### config.mk
export PLATFORM = ihp-sg13g2
export DESIGN_NAME = alu_result_shifter_flat
export DESIGN_NICKNAME = d
export VERILOG_FILES = /design/src/rtl/alu_pkg.sv /design/src/rtl/alu_result_shifter_if.sv /design/src/rtl/alu_result_shifter_shift_step.sv /design/src/rtl/alu_result_shifter.sv /design/src/flat_wrapper.sv
export SDC_FILE = /design/constraint.sdc
export NUM_CORES = 1
export LEC_CHECK = 0
export ABC_CLOCK_PERIOD_IN_PS = 950
export BUFFER_PORTS_ARGS = -buffer_cell sg13g2_buf_2
export CAP_MARGIN = 20
export CORE_AREA = 20 20 83 86
export CTS_BUF_LIST = sg13g2_buf_16
export DETAILED_ROUTE_END_ITERATION = 8
export DIE_AREA = 0 0 103 106
export GPL_TIMING_DRIVEN = 0
export SYNTH_ARGS = -nofsm -noshare
export SYNTH_HDL_FRONTEND = slang
export SYNTH_SLANG_ARGS = --single-unit
export TNS_END_PERCENT = 5
### constraint.sdc
create_clock -name clk -period 0.95 [get_ports clk]
set_clock_uncertainty 0.1 [all_clocks]
set_input_delay 0.19 -clock clk [delete_from_list [all_inputs] [get_ports clk]]
set_output_delay 0.19 -clock clk [all_outputs]
set_load 0.05 [all_outputs]
### src/rtl/alu_pkg.sv
// Shared definitions for the ALU result stage: shift-op codes, FSM states, default widths.
package alu_pkg;

    localparam int WIDTH = 4;
    localparam int CNT_W = 2;

    localparam logic [1:0] SH_PASS = 2'b00;
    localparam logic [1:0] SH_SHR  = 2'b01;
    localparam logic [1:0] SH_SHL  = 2'b10;
    localparam logic [1:0] SH_OP3  = 2'b11;

    typedef enum logic [1:0] {
        IDLE  = 2'b00,
        SHIFT = 2'b01,
        DONE  = 2'b10
    } state_t;

endpackage

### src/rtl/alu_result_shifter_if.sv
// Valid/ready bundle between the ALU, the result shifter and its consumer.
interface alu_result_shifter_if #(
    parameter int WIDTH = alu_pkg::WIDTH,
    parameter int CNT_W = alu_pkg::CNT_W
);
    logic             in_valid;
    logic             in_ready;
    logic [WIDTH-1:0] alu_word;
    logic             alu_cout;
    logic [1:0]       shift_op;
    logic [CNT_W-1:0] shift_cnt;
    logic             out_valid;
    logic             out_ready;
    logic [WIDTH-1:0] result;
    logic             flag_c;
    logic             flag_z;
    logic             flag_s;
    logic             busy;

    modport master (
        output in_valid, alu_word, alu_cout, shift_op, shift_cnt, out_ready,
        input  in_ready, out_valid, result, flag_c, flag_z, flag_s, busy
    );

    modport slave (
        input  in_valid, alu_word, alu_cout, shift_op, shift_cnt, out_ready,
        output in_ready, out_valid, result, flag_c, flag_z, flag_s, busy
    );
endinterface

### src/rtl/alu_result_shifter_shift_step.sv
// Combinational single-bit shifter. Op 11 is rotate-through-carry when SHIFT_ROTATE_EN
// is defined, arithmetic shift right otherwise.
module shift_step
    import alu_pkg::*;
#(
    parameter int WIDTH = alu_pkg::WIDTH
) (
    input  logic [WIDTH-1:0] acc,
    input  logic             c_in,
    input  logic [1:0]       op,
    output logic [WIDTH-1:0] acc_next,
    output logic             c_next
);

    always_comb begin
        acc_next = acc;
        c_next   = c_in;
        case (op)
            SH_SHR: begin
                acc_next = {1'b0, acc[WIDTH-1:1]};
                c_next   = acc[0];
            end
            SH_SHL: begin
                acc_next = {acc[WIDTH-2:0], 1'b0};
                c_next   = acc[WIDTH-1];
            end
            SH_OP3: begin
`ifdef SHIFT_ROTATE_EN
                acc_next = {c_in, acc[WIDTH-1:1]};
`else
                acc_next = {acc[WIDTH-1], acc[WIDTH-1:1]};
`endif
                c_next   = acc[0];
            end
            default: begin
                acc_next = acc;
                c_next   = c_in;
            end
        endcase
    end

endmodule

### src/rtl/alu_result_shifter.sv
// ALU result stage: captures word/carry, shifts one bit per clock, then presents result and
// C/Z/S flags until the consumer accepts. Op 11 behaviour selected by SHIFT_ROTATE_EN.
module alu_result_shifter
    import alu_pkg::*;
#(
    parameter int WIDTH = alu_pkg::WIDTH,
    parameter int CNT_W = alu_pkg::CNT_W
) (
    input  logic                clk,
    input  logic                rst_n,
    alu_result_shifter_if.slave bus
);

    state_t           state;
    state_t           next_state;
    logic [WIDTH-1:0] acc;
    logic             c_reg;
    logic [CNT_W-1:0] cnt;
    logic [1:0]       op;
    logic             flag_c_q;
    logic             flag_z_q;
    logic             flag_s_q;

    logic [WIDTH-1:0] step_acc;
    logic             step_c;
    logic [WIDTH-1:0] fin_acc;
    logic             fin_c;
    logic             enter_done;
    logic             accept;

    shift_step #(.WIDTH(WIDTH)) u_step (
        .acc      (acc),
        .c_in     (c_reg),
        .op       (op),
        .acc_next (step_acc),
        .c_next   (step_c)
    );

    always_ff @(posedge clk) begin
        if (!rst_n) state <= IDLE;
        else        state <= next_state;
    end

    always_comb begin
        next_state = state;
        case (state)
            IDLE: begin
                if (bus.in_valid)
                    next_state = (bus.shift_op == SH_PASS || bus.shift_cnt == '0) ? DONE : SHIFT;
            end
            SHIFT: begin
                if (cnt == CNT_W'(1)) next_state = DONE;
            end
            DONE: begin
                if (bus.out_ready) next_state = IDLE;
            end
            default: next_state = IDLE;
        endcase
    end

    always_comb begin
        bus.in_ready  = (state == IDLE);
        bus.out_valid = (state == DONE);
        bus.busy      = (state != IDLE);
    end

    assign accept     = (state == IDLE) && bus.in_valid;
    assign enter_done = (state != DONE) && (next_state == DONE);
    // Flags come from whatever acc/carry will be on entry to DONE: raw ALU values on a
    // direct pass, or the output of the last shift step.
    assign fin_acc    = (state == IDLE) ? bus.alu_word : step_acc;
    assign fin_c      = (state == IDLE) ? bus.alu_cout : step_c;

    always_ff @(posedge clk) begin
        if (!rst_n) begin
            acc      <= '0;
            c_reg    <= 1'b0;
            cnt      <= '0;
            op       <= SH_PASS;
            flag_c_q <= 1'b0;
            flag_z_q <= 1'b0;
            flag_s_q <= 1'b0;
        end else begin
            if (accept) begin
                acc   <= bus.alu_word;
                c_reg <= bus.alu_cout;
                op    <= bus.shift_op;
                cnt   <= bus.shift_cnt;
            end else if (state == SHIFT) begin
                acc   <= step_acc;
                c_reg <= step_c;
                cnt   <= cnt - 1'b1;
            end
            if (enter_done) begin
                flag_c_q <= fin_c;
                flag_z_q <= (fin_acc == '0);
                flag_s_q <= fin_acc[WIDTH-1];
            end
        end
    end

    assign bus.result = acc;
    assign bus.flag_c = flag_c_q;
    assign bus.flag_z = flag_z_q;
    assign bus.flag_s = flag_s_q;

endmodule

### src/flat_wrapper.sv
// flat-port wrapper written by rule: the top's interface ports become plain ports
module alu_result_shifter_flat import alu_pkg::*;
#(
    parameter int WIDTH = alu_pkg::WIDTH,
    parameter int CNT_W = alu_pkg::CNT_W
)
  (clk, rst_n, bus_in_valid, bus_alu_word, bus_alu_cout, bus_shift_op, bus_shift_cnt, bus_out_ready, bus_in_ready, bus_out_valid, bus_result, bus_flag_c, bus_flag_z, bus_flag_s, bus_busy);
  alu_result_shifter_if #(.WIDTH(WIDTH), .CNT_W(CNT_W)) bus_i ();
  input  logic clk;
  input  logic rst_n;
  input wire logic [$bits(bus_i.in_valid)-1:0] bus_in_valid;
  input wire logic [$bits(bus_i.alu_word)-1:0] bus_alu_word;
  input wire logic [$bits(bus_i.alu_cout)-1:0] bus_alu_cout;
  input wire logic [$bits(bus_i.shift_op)-1:0] bus_shift_op;
  input wire logic [$bits(bus_i.shift_cnt)-1:0] bus_shift_cnt;
  input wire logic [$bits(bus_i.out_ready)-1:0] bus_out_ready;
  output wire logic [$bits(bus_i.in_ready)-1:0] bus_in_ready;
  output wire logic [$bits(bus_i.out_valid)-1:0] bus_out_valid;
  output wire logic [$bits(bus_i.result)-1:0] bus_result;
  output wire logic [$bits(bus_i.flag_c)-1:0] bus_flag_c;
  output wire logic [$bits(bus_i.flag_z)-1:0] bus_flag_z;
  output wire logic [$bits(bus_i.flag_s)-1:0] bus_flag_s;
  output wire logic [$bits(bus_i.busy)-1:0] bus_busy;
  assign bus_i.in_valid = bus_in_valid;
  assign bus_i.alu_word = bus_alu_word;
  assign bus_i.alu_cout = bus_alu_cout;
  assign bus_i.shift_op = bus_shift_op;
  assign bus_i.shift_cnt = bus_shift_cnt;
  assign bus_i.out_ready = bus_out_ready;
  assign bus_in_ready = bus_i.in_ready;
  assign bus_out_valid = bus_i.out_valid;
  assign bus_result = bus_i.result;
  assign bus_flag_c = bus_i.flag_c;
  assign bus_flag_z = bus_i.flag_z;
  assign bus_flag_s = bus_i.flag_s;
  assign bus_busy = bus_i.busy;
  alu_result_shifter #(.WIDTH(WIDTH), .CNT_W(CNT_W)) u_core (.clk(clk), .rst_n(rst_n), .bus(bus_i));
endmodule
==> metrics.md, run 1 <==
| Metric | Value |
|---|---|
| Die W | `103 um` |
| Layout cell share with drive strength beyond 1 | `0.287` |
| Setup violators final | `3` |
| Gr busiest metal | `Metal2` |
| Dpl ws | `-0.215 ns` |
| Clock-pin slew on the worst setup and hold paths | `0.02 ns` |
| Max-fanout violation count | `0` |
| First-pass GRT wire length | `roughly 5100 um` |
| Top cells by count, synth | `a21oi_1, dfrbpq_1, nor2_1` |
| Vias in the first global route | `between 800 and 900` |
| Cell area after placement | `roughly 1800 sq um` |
| Largest area contributor in the netlist | `dfrbpq_1` |
| Via density per instance | `5.53` |
| Area of the die | `10,900 sq um` |
| Inserted Diodes | `0` |
| Headroom to the max-slew limit | `0.930` |
| Initial antenna violation count | `0` |
| HPWL after DPL | `around 2400 um` |
| CTS tree | `built` |
| Run status | `finished with violations` |
| Worst skew pair latency | `0.12 ns` |
| Hold EP | `u_core.state[0]` |
| Maximum Capacitance Violations | `0` |
| Area grow syn2layout | `42.7%` |
| Cells along the critical path | `nor2_2 > and2_1 > a22oi_1 > buf_4 > a221oi_1 > nor3_1` |
| Area contributors post-synth | `dfrbpq_1, a21oi_1, nor2_1` |
| Post-route setup TNS | `-0.0167 ns` |
| Largest net degree at the start of global routing | `9` |
| Synth cell types | `21` |
| Data required, critical path | `between 0.8 and 0.9 ns` |
| Max-slew violations | `0` |
| Pwr Density | `around 910 nW/um^2` |
| H-tree Lvls | `1` |
| Reg-to-reg startpoint | `u_core.state[0]` |
| Max reg flops | `4` |
| CTS sink count | `14` |
| Initial core utilization | `0.389` |
| #FFs+latches synth | `14` |
| Unrepaired setup endpoints after global routing | `yes` |
| Tot Pwr | `~0.0019 W` |
| Drt initial violations | `44` |
| Clock buffer depth | `2` |
| Remaining DRCs | `0` |
| Reg2reg path depth | `6` |
| Mapped Cells | `between 100 and 150` |
| Final #Nets | `164` |
| Area share of the largest cell type after synthesis | `0.467` |
| DR WL Metal4 | `a little over 100 um` |
| Row Count | `16` |
| Worst path slowest cell | `dfrbpq_2` |
| Critical Path Start Type | `flop` |
| Maximum VDD drop | `0.0104 V` |
| Gp weighted congestion | `0.491` |
| First-pass DRT Iterations | `4` |
| IO buf count | `22` |
| Die Span Y | `~110 um` |
| Largest stage delay, worst path | `0.20 ns` |
| Crit. End Element | `flop` |
| CP Class | `flop to flop` |
| Ports | `23` |
| GR Util Metal4 | `0.00184` |
| Metal2 wire length | `1700 um` |
| Metal3 Wirelength | `between 1000 and 1500 um` |
| Pleak | `118 nW` |
| Hold depth | `2` |
| Design area | `around 2100 sq um` |
| Synthesized cell area | `roughly 1500 sq um` |
| HP Class | `input pin to flop` |
| Total global routing overflow | `0` |
| Clk root buf | `buf_16` |
| Final Cycle Share | `1.01` |
| Peak Freq | `between 1 and 1.5 GHz` |
| CP Max Fanout | `7` |
| Crit path time final | `slightly below 1 ns` |
| WL per Instance | `roughly 22 um` |
| Post-route ant nets | `0` |
| Hold_buf cts | `0` |
| Most used DFF post-synth | `dfrbpq_1` |
| R2R setup slack | `-0.01 ns` |
| Vias | `just over 800` |
| Ys Warns | `1` |
| Syn avg cell area | `approximately 15 sq um` |
| CP arrival | `~0.86 ns` |
| Fin util | `0.556` |
| Drt total wl | `roughly 3200 um` |
| GRT Overall Usage | `0.0428` |
| Tightest Pin Transition | `~0.18 ns` |
| N_taps | `0` |
| Top-count cell post-synth | `a21oi_1` |
| HP Start | `rst_n` |
| CTS buffer count | `3` |
| Metal2 Resource Use GR | `0.109` |
| Final count of hold timing violations | `0` |
| Final worst slack | `-0.0102 ns` |
| Seq/Total Area, Yosys | `0.467` |
| RR Endpoint | `u_core.bus.flag_z` |
| GRT Metal3 Usage | `0.0671` |
| Violations in the final reports | `negative setup slack` |
| Core area | `roughly 3800 sq um` |
stage by stage:
stage               instances  hold slack [ns]
floorplan                 114            0.177
global placement          136            0.186
detailed placement        139            0.194
CTS                       149            0.136
global route              150            0.146
finish                    150            0.137
final cells by class:
cell class,instances,area (sq um)
Clock inverter,1,5.44
Multi-Input combinational cell,77,735
Sequential cell,14,695
Buffer,3,39.9
Clock buffer,3,136
Tie cell,14,102
Timing Repair Buffer,32,350
Inverter,6,34.5
Fill cell,221,1680
routing by layer:
metal / vias up / part of all wire
Metal2: 357 / 0.53
Metal3: 23 / 0.44
Metal5: - / 0
Metal4: 0 / 0.032
Metal1: 449 / -
worst max-delay path, delay by kind of cell (launching register included):
kind | cells | cell delay, ns
and+or+nand+nor | 3 | 0.25
buffers and inverters | 1 | 0.11
AOI/OAI and AO/OA | 2 | 0.18
DFF | 1 | 0.20
how the worst max path moves through the flow:
stage | from | end | slack, ns | cells past startpoint
global placement | bus_shift_cnt[0] | u_core.bus.flag_c | -0.18 | 6
finish | u_core.state[0] | u_core.bus.flag_z | -0.01 | 6
global route | u_core.state[0] | u_core.bus.flag_z | -0.08 | 6
CTS | u_core.state[0] | bus_in_ready | -0.03 | 4
floorplan | u_core.state[1] | u_core.bus.flag_z | -0.19 | 5
detailed placement | u_core.state[1] | u_core.bus.result[3] | -0.22 | 6
cell families (layout without fill, tap and decap cells):
| kind of cell | count (synthesis) | count (layout) | synth area share |
|---|---|---|---|
| AO/OA/AOI/OAI | 34 | 34 | 0.232 |
| buffers and inverters | 9 | 45 | 0.0383 |
| other | 1 | 14 | 0.00494 |
| AND/OR/NAND/NOR | 42 | 42 | 0.246 |
| multiplexers | 1 | 1 | 0.0123 |
| flip-flops | 14 | 14 | 0.467 |
cells in the final DEF, fill, tap and decap left out, types with 6 or more instances in the layout:
cell type / netlist / routed
buf_2: 1 / 22
nand2b_1: 7 / 7
tiehi: 1 / 14
o21ai_1: 6 / 6
inv_1: 6 / 6
nor2_1: 11 / 11
nand2_1: 7 / 6
a21oi_1: 18 / 16
a22oi_1: 6 / 6
buf_1: 2 / 6
dfrbpq_1: 14 / 9
report_power, final:
part / internal (W) / switching (W) / total, W
clock network: 0.000463 / 0.000176 / 0.000639
registers: 0.000871 / 0.0000346 / 0.000906
logic: 0.000158 / 0.000199 / 0.000357
total: 0.00149 / 0.000409 / 0.00190
timing repair:
| item | in CTS | in global routing |
|---|---|---|
| setup buffers | 6 | 1 |
| resized for setup | 12 | 6 |
| setup endpoints to repair | 15 | 15 |
| pin swaps | 5 | 7 |
Note: power is estimated with default switching activity, not from simulation.
==> run 2, diff against run 1 <==
--- a/config.mk
+++ b/config.mk
@@ -5,7 +5,7 @@
 export SDC_FILE = /design/constraint.sdc
 export NUM_CORES = 1
 export LEC_CHECK = 0
-export ABC_CLOCK_PERIOD_IN_PS = 950
+export ABC_CLOCK_PERIOD_IN_PS = 1100
 export BUFFER_PORTS_ARGS = -buffer_cell sg13g2_buf_2
 export CAP_MARGIN = 20
 export CORE_AREA = 20 20 83 86
==> constraint.sdc (replaced) <==
create_clock -name clk -period 1.1 [get_ports clk]
set_clock_uncertainty 0.1 [all_clocks]
set_input_delay 0.22 -clock clk [delete_from_list [all_inputs] [get_ports clk]]
set_output_delay 0.22 -clock clk [all_outputs]
set_load 0.05 [all_outputs]
==> run 2 against run 1 <==
  * The run now ends clean
  * First-iteration DRC count rose by 48%
  * Cell count shrank 2.0%
  * Sequential cell count did not move
  * Hold slack gained 0.030 ns
  * Worst setup slack improved by 0.083 ns
  * Utilization down 2.9 points
  * Register-to-register slack gained 0.09 ns
  * Sequential power fell by 14%
  * Clock power fell by 14%
  * Design area down 5.3%
  * Clock-buffer cell count is the same
  * Combinational power down 25%
  * Largest cell class unchanged
  * Highest routed layer unchanged
==> metrics.md, run 2 (synthesized netlist as in run 1, its figures left out) <==
| Metric | Value |
|---|---|
| Commonest non-fill, non-tap cell in the layout | `buf_2 (unchanged)` |
| CP Class | `flop to output port (was flop to flop)` |
| Maximum VDD drop | `0.00993 V (was 0.0104 V)` |
| Worst skew pair latency | `0.12 ns (about the same)` |
| Drt initial violations | `65 (was 44)` |
| HP Class | `input pin to flop (unchanged)` |
| Sequential Area | `689 sq um (was 695 sq um)` |
| Max reg flops | `4 (unchanged)` |
| Via density per instance | `5.53 (about the same)` |
| Fill cells | `234 (was 221)` |
| CP Max Fanout | `5 (was 7)` |
| Metal2 wire length | `1660 um (was 1700 um)` |
| CTS sink count | `14 (unchanged)` |
| Design area | `1990 sq um (was 2100 sq um)` |
| CTS buffer count | `3 (unchanged)` |
| Largest delay share family, worst path | `buffers and inverters (was simple AND/OR/NAND/NOR gates)` |
| CP arrival | `0.71 ns (was 0.86 ns)` |
| Clock-pin slew on the worst setup and hold paths | `0.02 ns (about the same)` |
| Cell area after placement | `1790 sq um (unchanged)` |
| Area grow syn2layout | `35.2% (was 42.7%)` |
| N_taps | `0 (unchanged)` |
| Area of the multi-input gates | `726 sq um (was 735 sq um)` |
| IO buf count | `22 (unchanged)` |
| Layout cell share with drive strength beyond 1 | `0.252 (was 0.287)` |
| CTS tree | `built (unchanged)` |
| Post-route ant nets | `0 (unchanged)` |
| Die W | `103 um (unchanged)` |
| Cells along the critical path | `nor2_2 > buf_1 > inv_2 > buf_2 (was nor2_2 > and2_1 > a22oi_1 > buf_4 > a221oi_1 > nor3_1)` |
| Max-slew violations | `0 (unchanged)` |
| Initial core utilization | `0.389 (unchanged)` |
| Setup violators final | `0 (was 3)` |
| Peak Freq | `around 1 GHz` |
| Post-route setup TNS | `0 ns (was -0.0167 ns)` |
| Largest stage delay, worst path | `0.20 ns (about the same)` |
| Unrepaired setup endpoints after global routing | `no (was yes)` |
| Initial antenna violation count | `0 (unchanged)` |
| Vias in the first global route | `833 (was 856)` |
| Pleak | `121 nW (was 118 nW)` |
| Tightest Pin Transition | `0.186 ns (was 0.175 ns)` |
| DR WL Metal4 | `90 um (was 102 um)` |
| First-pass GRT wire length | `5070 um (was 5080 um)` |
| Data required, critical path | `0.78 ns (was 0.85 ns)` |
| Drt total wl | `3130 um (was 3240 um)` |
| Total global routing overflow | `0 (unchanged)` |
| Largest net degree at the start of global routing | `9 (unchanged)` |
| Crit path time final | `just over 1 ns` |
| Final count of hold timing violations | `0 (unchanged)` |
| Vias | `813 (was 829)` |
| Final worst slack | `0.0730 ns (was -0.0102 ns)` |
| Final Cycle Share | `0.934` |
| Core area | `3770 sq um (unchanged)` |
| Clock buffer depth | `2 (unchanged)` |
| Critical Path Start Type | `flop (unchanged)` |
| Maximum Capacitance Violations | `0 (unchanged)` |
| GRT Overall Usage | `0.0429 (was 0.0428)` |
| First-pass DRT Iterations | `4 (unchanged)` |
| Gp weighted congestion | `0.491 (unchanged)` |
| Inserted Diodes | `0 (unchanged)` |
| HPWL after DPL | `2440 um (unchanged)` |
| Worst path slowest cell | `dfrbpq_2 (unchanged)` |
| WL per Instance | `21.3 um (was 21.6 um)` |
| Crit. End Element | `output port (was flop)` |
| H-tree Lvls | `1 (unchanged)` |
| Fin util | `0.526 (was 0.556)` |
| Final #Nets | `161 (was 164)` |
| Commonest non-fill, non-tap cells in the layout | `buf_2, a21oi_1, tiehi (unchanged)` |
| Metal3 Wirelength | `1380 um (was 1430 um)` |
| Remaining DRCs | `0 (unchanged)` |
| Clk root buf | `buf_16 (unchanged)` |
| Dpl ws | `-0.0652 ns (was -0.215 ns)` |
| Row Count | `16 (unchanged)` |
| Max-fanout violation count | `0 (unchanged)` |
| CP bufs+invs | `3 (was 1)` |
| Ports | `23 (unchanged)` |
| Pwr Density | `804 nW/um^2 (was 907 nW/um^2)` |
| Headroom to the max-slew limit | `0.926 (was 0.930)` |
| Run status | `completed (was finished with violations)` |
| Area of the die | `10,900 sq um (unchanged)` |
| Die Span Y | `106 um (unchanged)` |
## run 2: cell count changes in the layout (fill, tap and decap cells not counted), moves of 2 or more
| cell | previous run | this run |
|---|---|---|
| buf_8 | 5 | 0 |
| buf_2 | 22 | 26 |
| dfrbpq_1 | 9 | 12 |
| dfrbpq_2 | 5 | 2 |
| buf_1 | 6 | 4 |
## run 2: power by group
part | switching, W | internal [W]
Sequential | 0.0000288 | 0.000750
Clock | 0.000150 | 0.000400
Combinational | 0.000164 | 0.000104
## run 2: area by class of cell
class | count | area share
Buffer | 3 | 0.0128
Clock buffer | 3 | 0.0685
Clock inverter | 1 | 0.00274
Inverter | 6 | 0.0174
Multi-Input combinational cell | 77 | 0.365
Sequential cell | 14 | 0.347
Tie cell | 14 | 0.0511
Timing Repair Buffer | 29 | 0.135
## run 2: stage by stage
step,cells,hold slack [ns],power [W]
final,147,0.167,0.00160
after detailed placement,139,0.194,0.00104
after global routing,147,0.176,0.00166
after CTS,145,0.166,0.00160
after floorplan,114,0.192,0.000954
after global placement,136,0.186,0.00103
## run 2: layer usage
metal / share of wire / global-route usage / up-vias
Metal1: - / - / 440
Metal2: 0.53 / 0.109 / 353
Metal3: 0.44 / 0.0671 / 20
Metal4: 0.029 / 0.00138 / 0
Metal5: 0 / 0 / -
## run 2: worst paths after layout
kind / startpoint / to / slack (ns) / cells after the start
worst max-delay path: u_core.state[0] / bus_busy / 0.07 / 4
worst min-delay path: rst_n / u_core.state[0] / 0.17 / 2
worst max register to register: u_core.state[0] / u_core.bus.flag_z / 0.08 / 5
worst min register to register: u_core.bus.flag_s / u_core.bus.flag_s / 0.20 / 2
## run 2: timing repair
action                     CTS  global route
pin swaps                    1             2
hold buffers                 0             0
setup buffers                2             2
gates resized for setup      0             5
setup endpoints to repair    9            12
==> run 3, diff against run 2 <==
--- a/config.mk
+++ b/config.mk
@@ -8,11 +8,14 @@
 export ABC_CLOCK_PERIOD_IN_PS = 1100
 export BUFFER_PORTS_ARGS = -buffer_cell sg13g2_buf_2
 export CAP_MARGIN = 20
-export CORE_AREA = 20 20 83 86
+export CELL_PAD_IN_SITES_DETAIL_PLACEMENT = 1
+export CELL_PAD_IN_SITES_GLOBAL_PLACEMENT = 2
+export CORE_MARGIN = 20
+export CORE_UTILIZATION = 32
 export CTS_BUF_LIST = sg13g2_buf_16
 export DETAILED_ROUTE_END_ITERATION = 8
-export DIE_AREA = 0 0 103 106
 export GPL_TIMING_DRIVEN = 0
+export PLACE_DENSITY_LB_ADDON = 0.1
 export SYNTH_ARGS = -nofsm -noshare
 export SYNTH_HDL_FRONTEND = slang
 export SYNTH_SLANG_ARGS = --single-unit
==> run 3 against run 2 <==
  * Total power increased by 1.1%
  * Sequential share of layout area decreased by 0.38 points
  * Global-route usage increased by 0.31 points
  * Die area increased by 6.4%
  * Fmax decreased by 1.8%
  * Largest cell class unchanged
==> metrics.md, run 3 (synthesized netlist as in run 1, its figures left out) <==
| Metric | Value |
|---|---|
| Critical Path Start Type | `flop (unchanged)` |
| Headroom to the max-slew limit | `0.925 (was 0.926)` |
| CP Max Fanout | `5 (unchanged)` |
| Crit. End Element | `output port (unchanged)` |
| Via density per instance | `5.67 (was 5.53)` |
| Initial antenna violation count | `0 (unchanged)` |
| Gp weighted congestion | `0.493 (was 0.491)` |
| Tightest Pin Transition | `0.189 ns (was 0.186 ns)` |
| Post-route ant nets | `0 (unchanged)` |
| CTS tree | `built (unchanged)` |
| Peak Freq | `0.956 GHz (was 0.974 GHz)` |
| H-tree Lvls | `1 (unchanged)` |
| Maximum VDD drop | `0.00922 V (was 0.00993 V)` |
| Maximum Capacitance Violations | `0 (unchanged)` |
| Total global routing overflow | `0 (unchanged)` |
| Final #Nets | `165 (was 161)` |
| Max-slew violations | `0 (unchanged)` |
| Placed Instances | `139 (unchanged)` |
| Worst path slowest cell | `dfrbpq_2 (unchanged)` |
| CTS buffer count | `3 (unchanged)` |
| Die W | `108 um (was 103 um)` |
| Max-fanout violation count | `0 (unchanged)` |
| Crit path time final | `1.05 ns (was 1.03 ns)` |
| Reg2reg path depth | `6 (was 5)` |
| Pleak | `139 nW (was 121 nW)` |
| Run status | `completed (unchanged)` |
| WL per Instance | `24.3 um (was 21.3 um)` |
| Worst hold slack | `0.167 ns (about the same)` |
| Vias | `850 (was 813)` |
| Fill cells | `325 (was 234)` |
| Layout cell share with drive strength beyond 1 | `0.240 (was 0.252)` |
| HPWL after DPL | `2820 um (was 2440 um)` |
| Final Cycle Share | `0.951 (was 0.934)` |
| Area of the die | `11,600 sq um (was 10,900 sq um)` |
| Area grow syn2layout | `37.0% (was 35.2%)` |
| First-pass DRT Iterations | `4 (unchanged)` |
| Remaining DRCs | `0 (unchanged)` |
| CTS sink count | `14 (unchanged)` |
| Fin cells | `150 (was 147)` |
| N_taps | `0 (unchanged)` |
| Fin util | `0.466 (was 0.526)` |
| Die Span Y | `108 um (was 106 um)` |
| Drt initial violations | `50 (was 65)` |
| Initial core utilization | `0.340 (was 0.389)` |
| Clock-pin slew on the worst setup and hold paths | `0.02 ns (about the same)` |
| Critical Path Start | `u_core.state[0] (unchanged)` |
| Ports | `23 (unchanged)` |
| CP endpoint | `bus_in_ready (was bus_busy)` |
| R2R setup slack | `0.07 ns (was 0.08 ns)` |
| Data required, critical path | `0.78 ns (about the same)` |
| Drt total wl | `3650 um (was 3130 um)` |
| Post-route setup TNS | `0 ns (unchanged)` |
| CP Class | `flop to output port (unchanged)` |
| IO buf count | `22 (unchanged)` |
| Commonest non-fill, non-tap cell in the layout | `buf_2 (unchanged)` |
| Clk root buf | `buf_16 (unchanged)` |
| Commonest non-fill, non-tap cells in the layout | `buf_2, a21oi_1, tiehi (unchanged)` |
| Final count of hold timing violations | `0 (unchanged)` |
| Worst skew pair latency | `0.12 ns (about the same)` |
| GRT Overall Usage | `0.0460 (was 0.0429)` |
| RR Endpoint | `u_core.bus.flag_z (unchanged)` |
| Max reg flops | `4 (unchanged)` |
| First-pass GRT wire length | `5520 um (was 5070 um)` |
| Row Count | `17 (was 16)` |
| CP arrival | `0.73 ns (was 0.71 ns)` |
| Design area | `2010 sq um (was 1990 sq um)` |
| Cells along the critical path | `nor2_2 > buf_1 > buf_2 (was nor2_2 > buf_1 > inv_2 > buf_2)` |
| Pwr Density | `802 nW/um^2 (was 804 nW/um^2)` |
| Unrepaired setup endpoints after global routing | `no (unchanged)` |
| Inserted Diodes | `0 (unchanged)` |
| Clock buffer depth | `2 (unchanged)` |
| Cell area after placement | `1790 sq um (unchanged)` |
| Largest stage delay, worst path | `0.20 ns (about the same)` |
| HP Class | `input pin to flop (unchanged)` |
| Largest net degree at the start of global routing | `9 (unchanged)` |
| Core area | `4320 sq um (was 3770 sq um)` |
| Vias in the first global route | `890 (was 833)` |
| Setup violators final | `0 (unchanged)` |
| Reg-to-reg startpoint | `u_core.state[0] (unchanged)` |
-- run 3: where the power goes --
part | internal [W] | total [W] | switching (W)
clock network | 0.000397 | 0.000551 | 0.000153
logic | 0.000109 | 0.000284 | 0.000175
registers | 0.000751 | 0.000781 | 0.0000297
-- run 3: layout make-up --
type | instances | area (sq um) | area share
Buffer | 2 | 16.3 | 0.00811
Clock buffer | 3 | 136 | 0.0676
Inverter | 6 | 34.5 | 0.0171
Multi-Input combinational cell | 77 | 726 | 0.360
Sequential cell | 14 | 691 | 0.343
Tie cell | 14 | 102 | 0.0505
Timing Repair Buffer | 34 | 308 | 0.153
-- run 3: timing repair --
item	4_1_cts	5_1_grt
endpoints found under the setup margin	10	7
resized for setup	2	4
endpoints found under the hold margin	0	0
hold buffers	0	0
setup buffers	6	3
pin swaps	2	2
-- run 3: worst min-delay path by stage --
stage,startpoint,to,depth (start not counted)
after CTS,rst_n,u_core.state[0],2
after detailed placement,u_core.bus.flag_s,u_core.bus.flag_s,2
after global placement,u_core.bus.flag_s,u_core.bus.flag_s,2
after global routing,rst_n,u_core.state[0],2
final,rst_n,u_core.state[0],2
after floorplan,u_core.cnt[1],u_core.cnt[1],2
-- run 3: routing by layer --
layer	global-route usage	part of all wire	routed length, um
Metal2	0.115	0.53	1940
Metal3	0.0696	0.42	1540
Metal4	0.00603	0.046	169
Metal5	0	0	0
-- run 3: worst max-delay path, delay by kind of cell (launching register included) --
family / cells / cell delay [ns]
flops: 1 / 0.20
simple gates: 1 / 0.10
buf+inv: 2 / 0.31
-- run 3: through the flow --
step | total power, W | worst slack (ns)
global route | 0.00168 | 0.00350
detailed placement | 0.00104 | -0.104
finish | 0.00162 | 0.0539
floorplan | 0.000954 | -0.0430
global placement | 0.00104 | -0.0732
CTS | 0.00162 | 0.00918
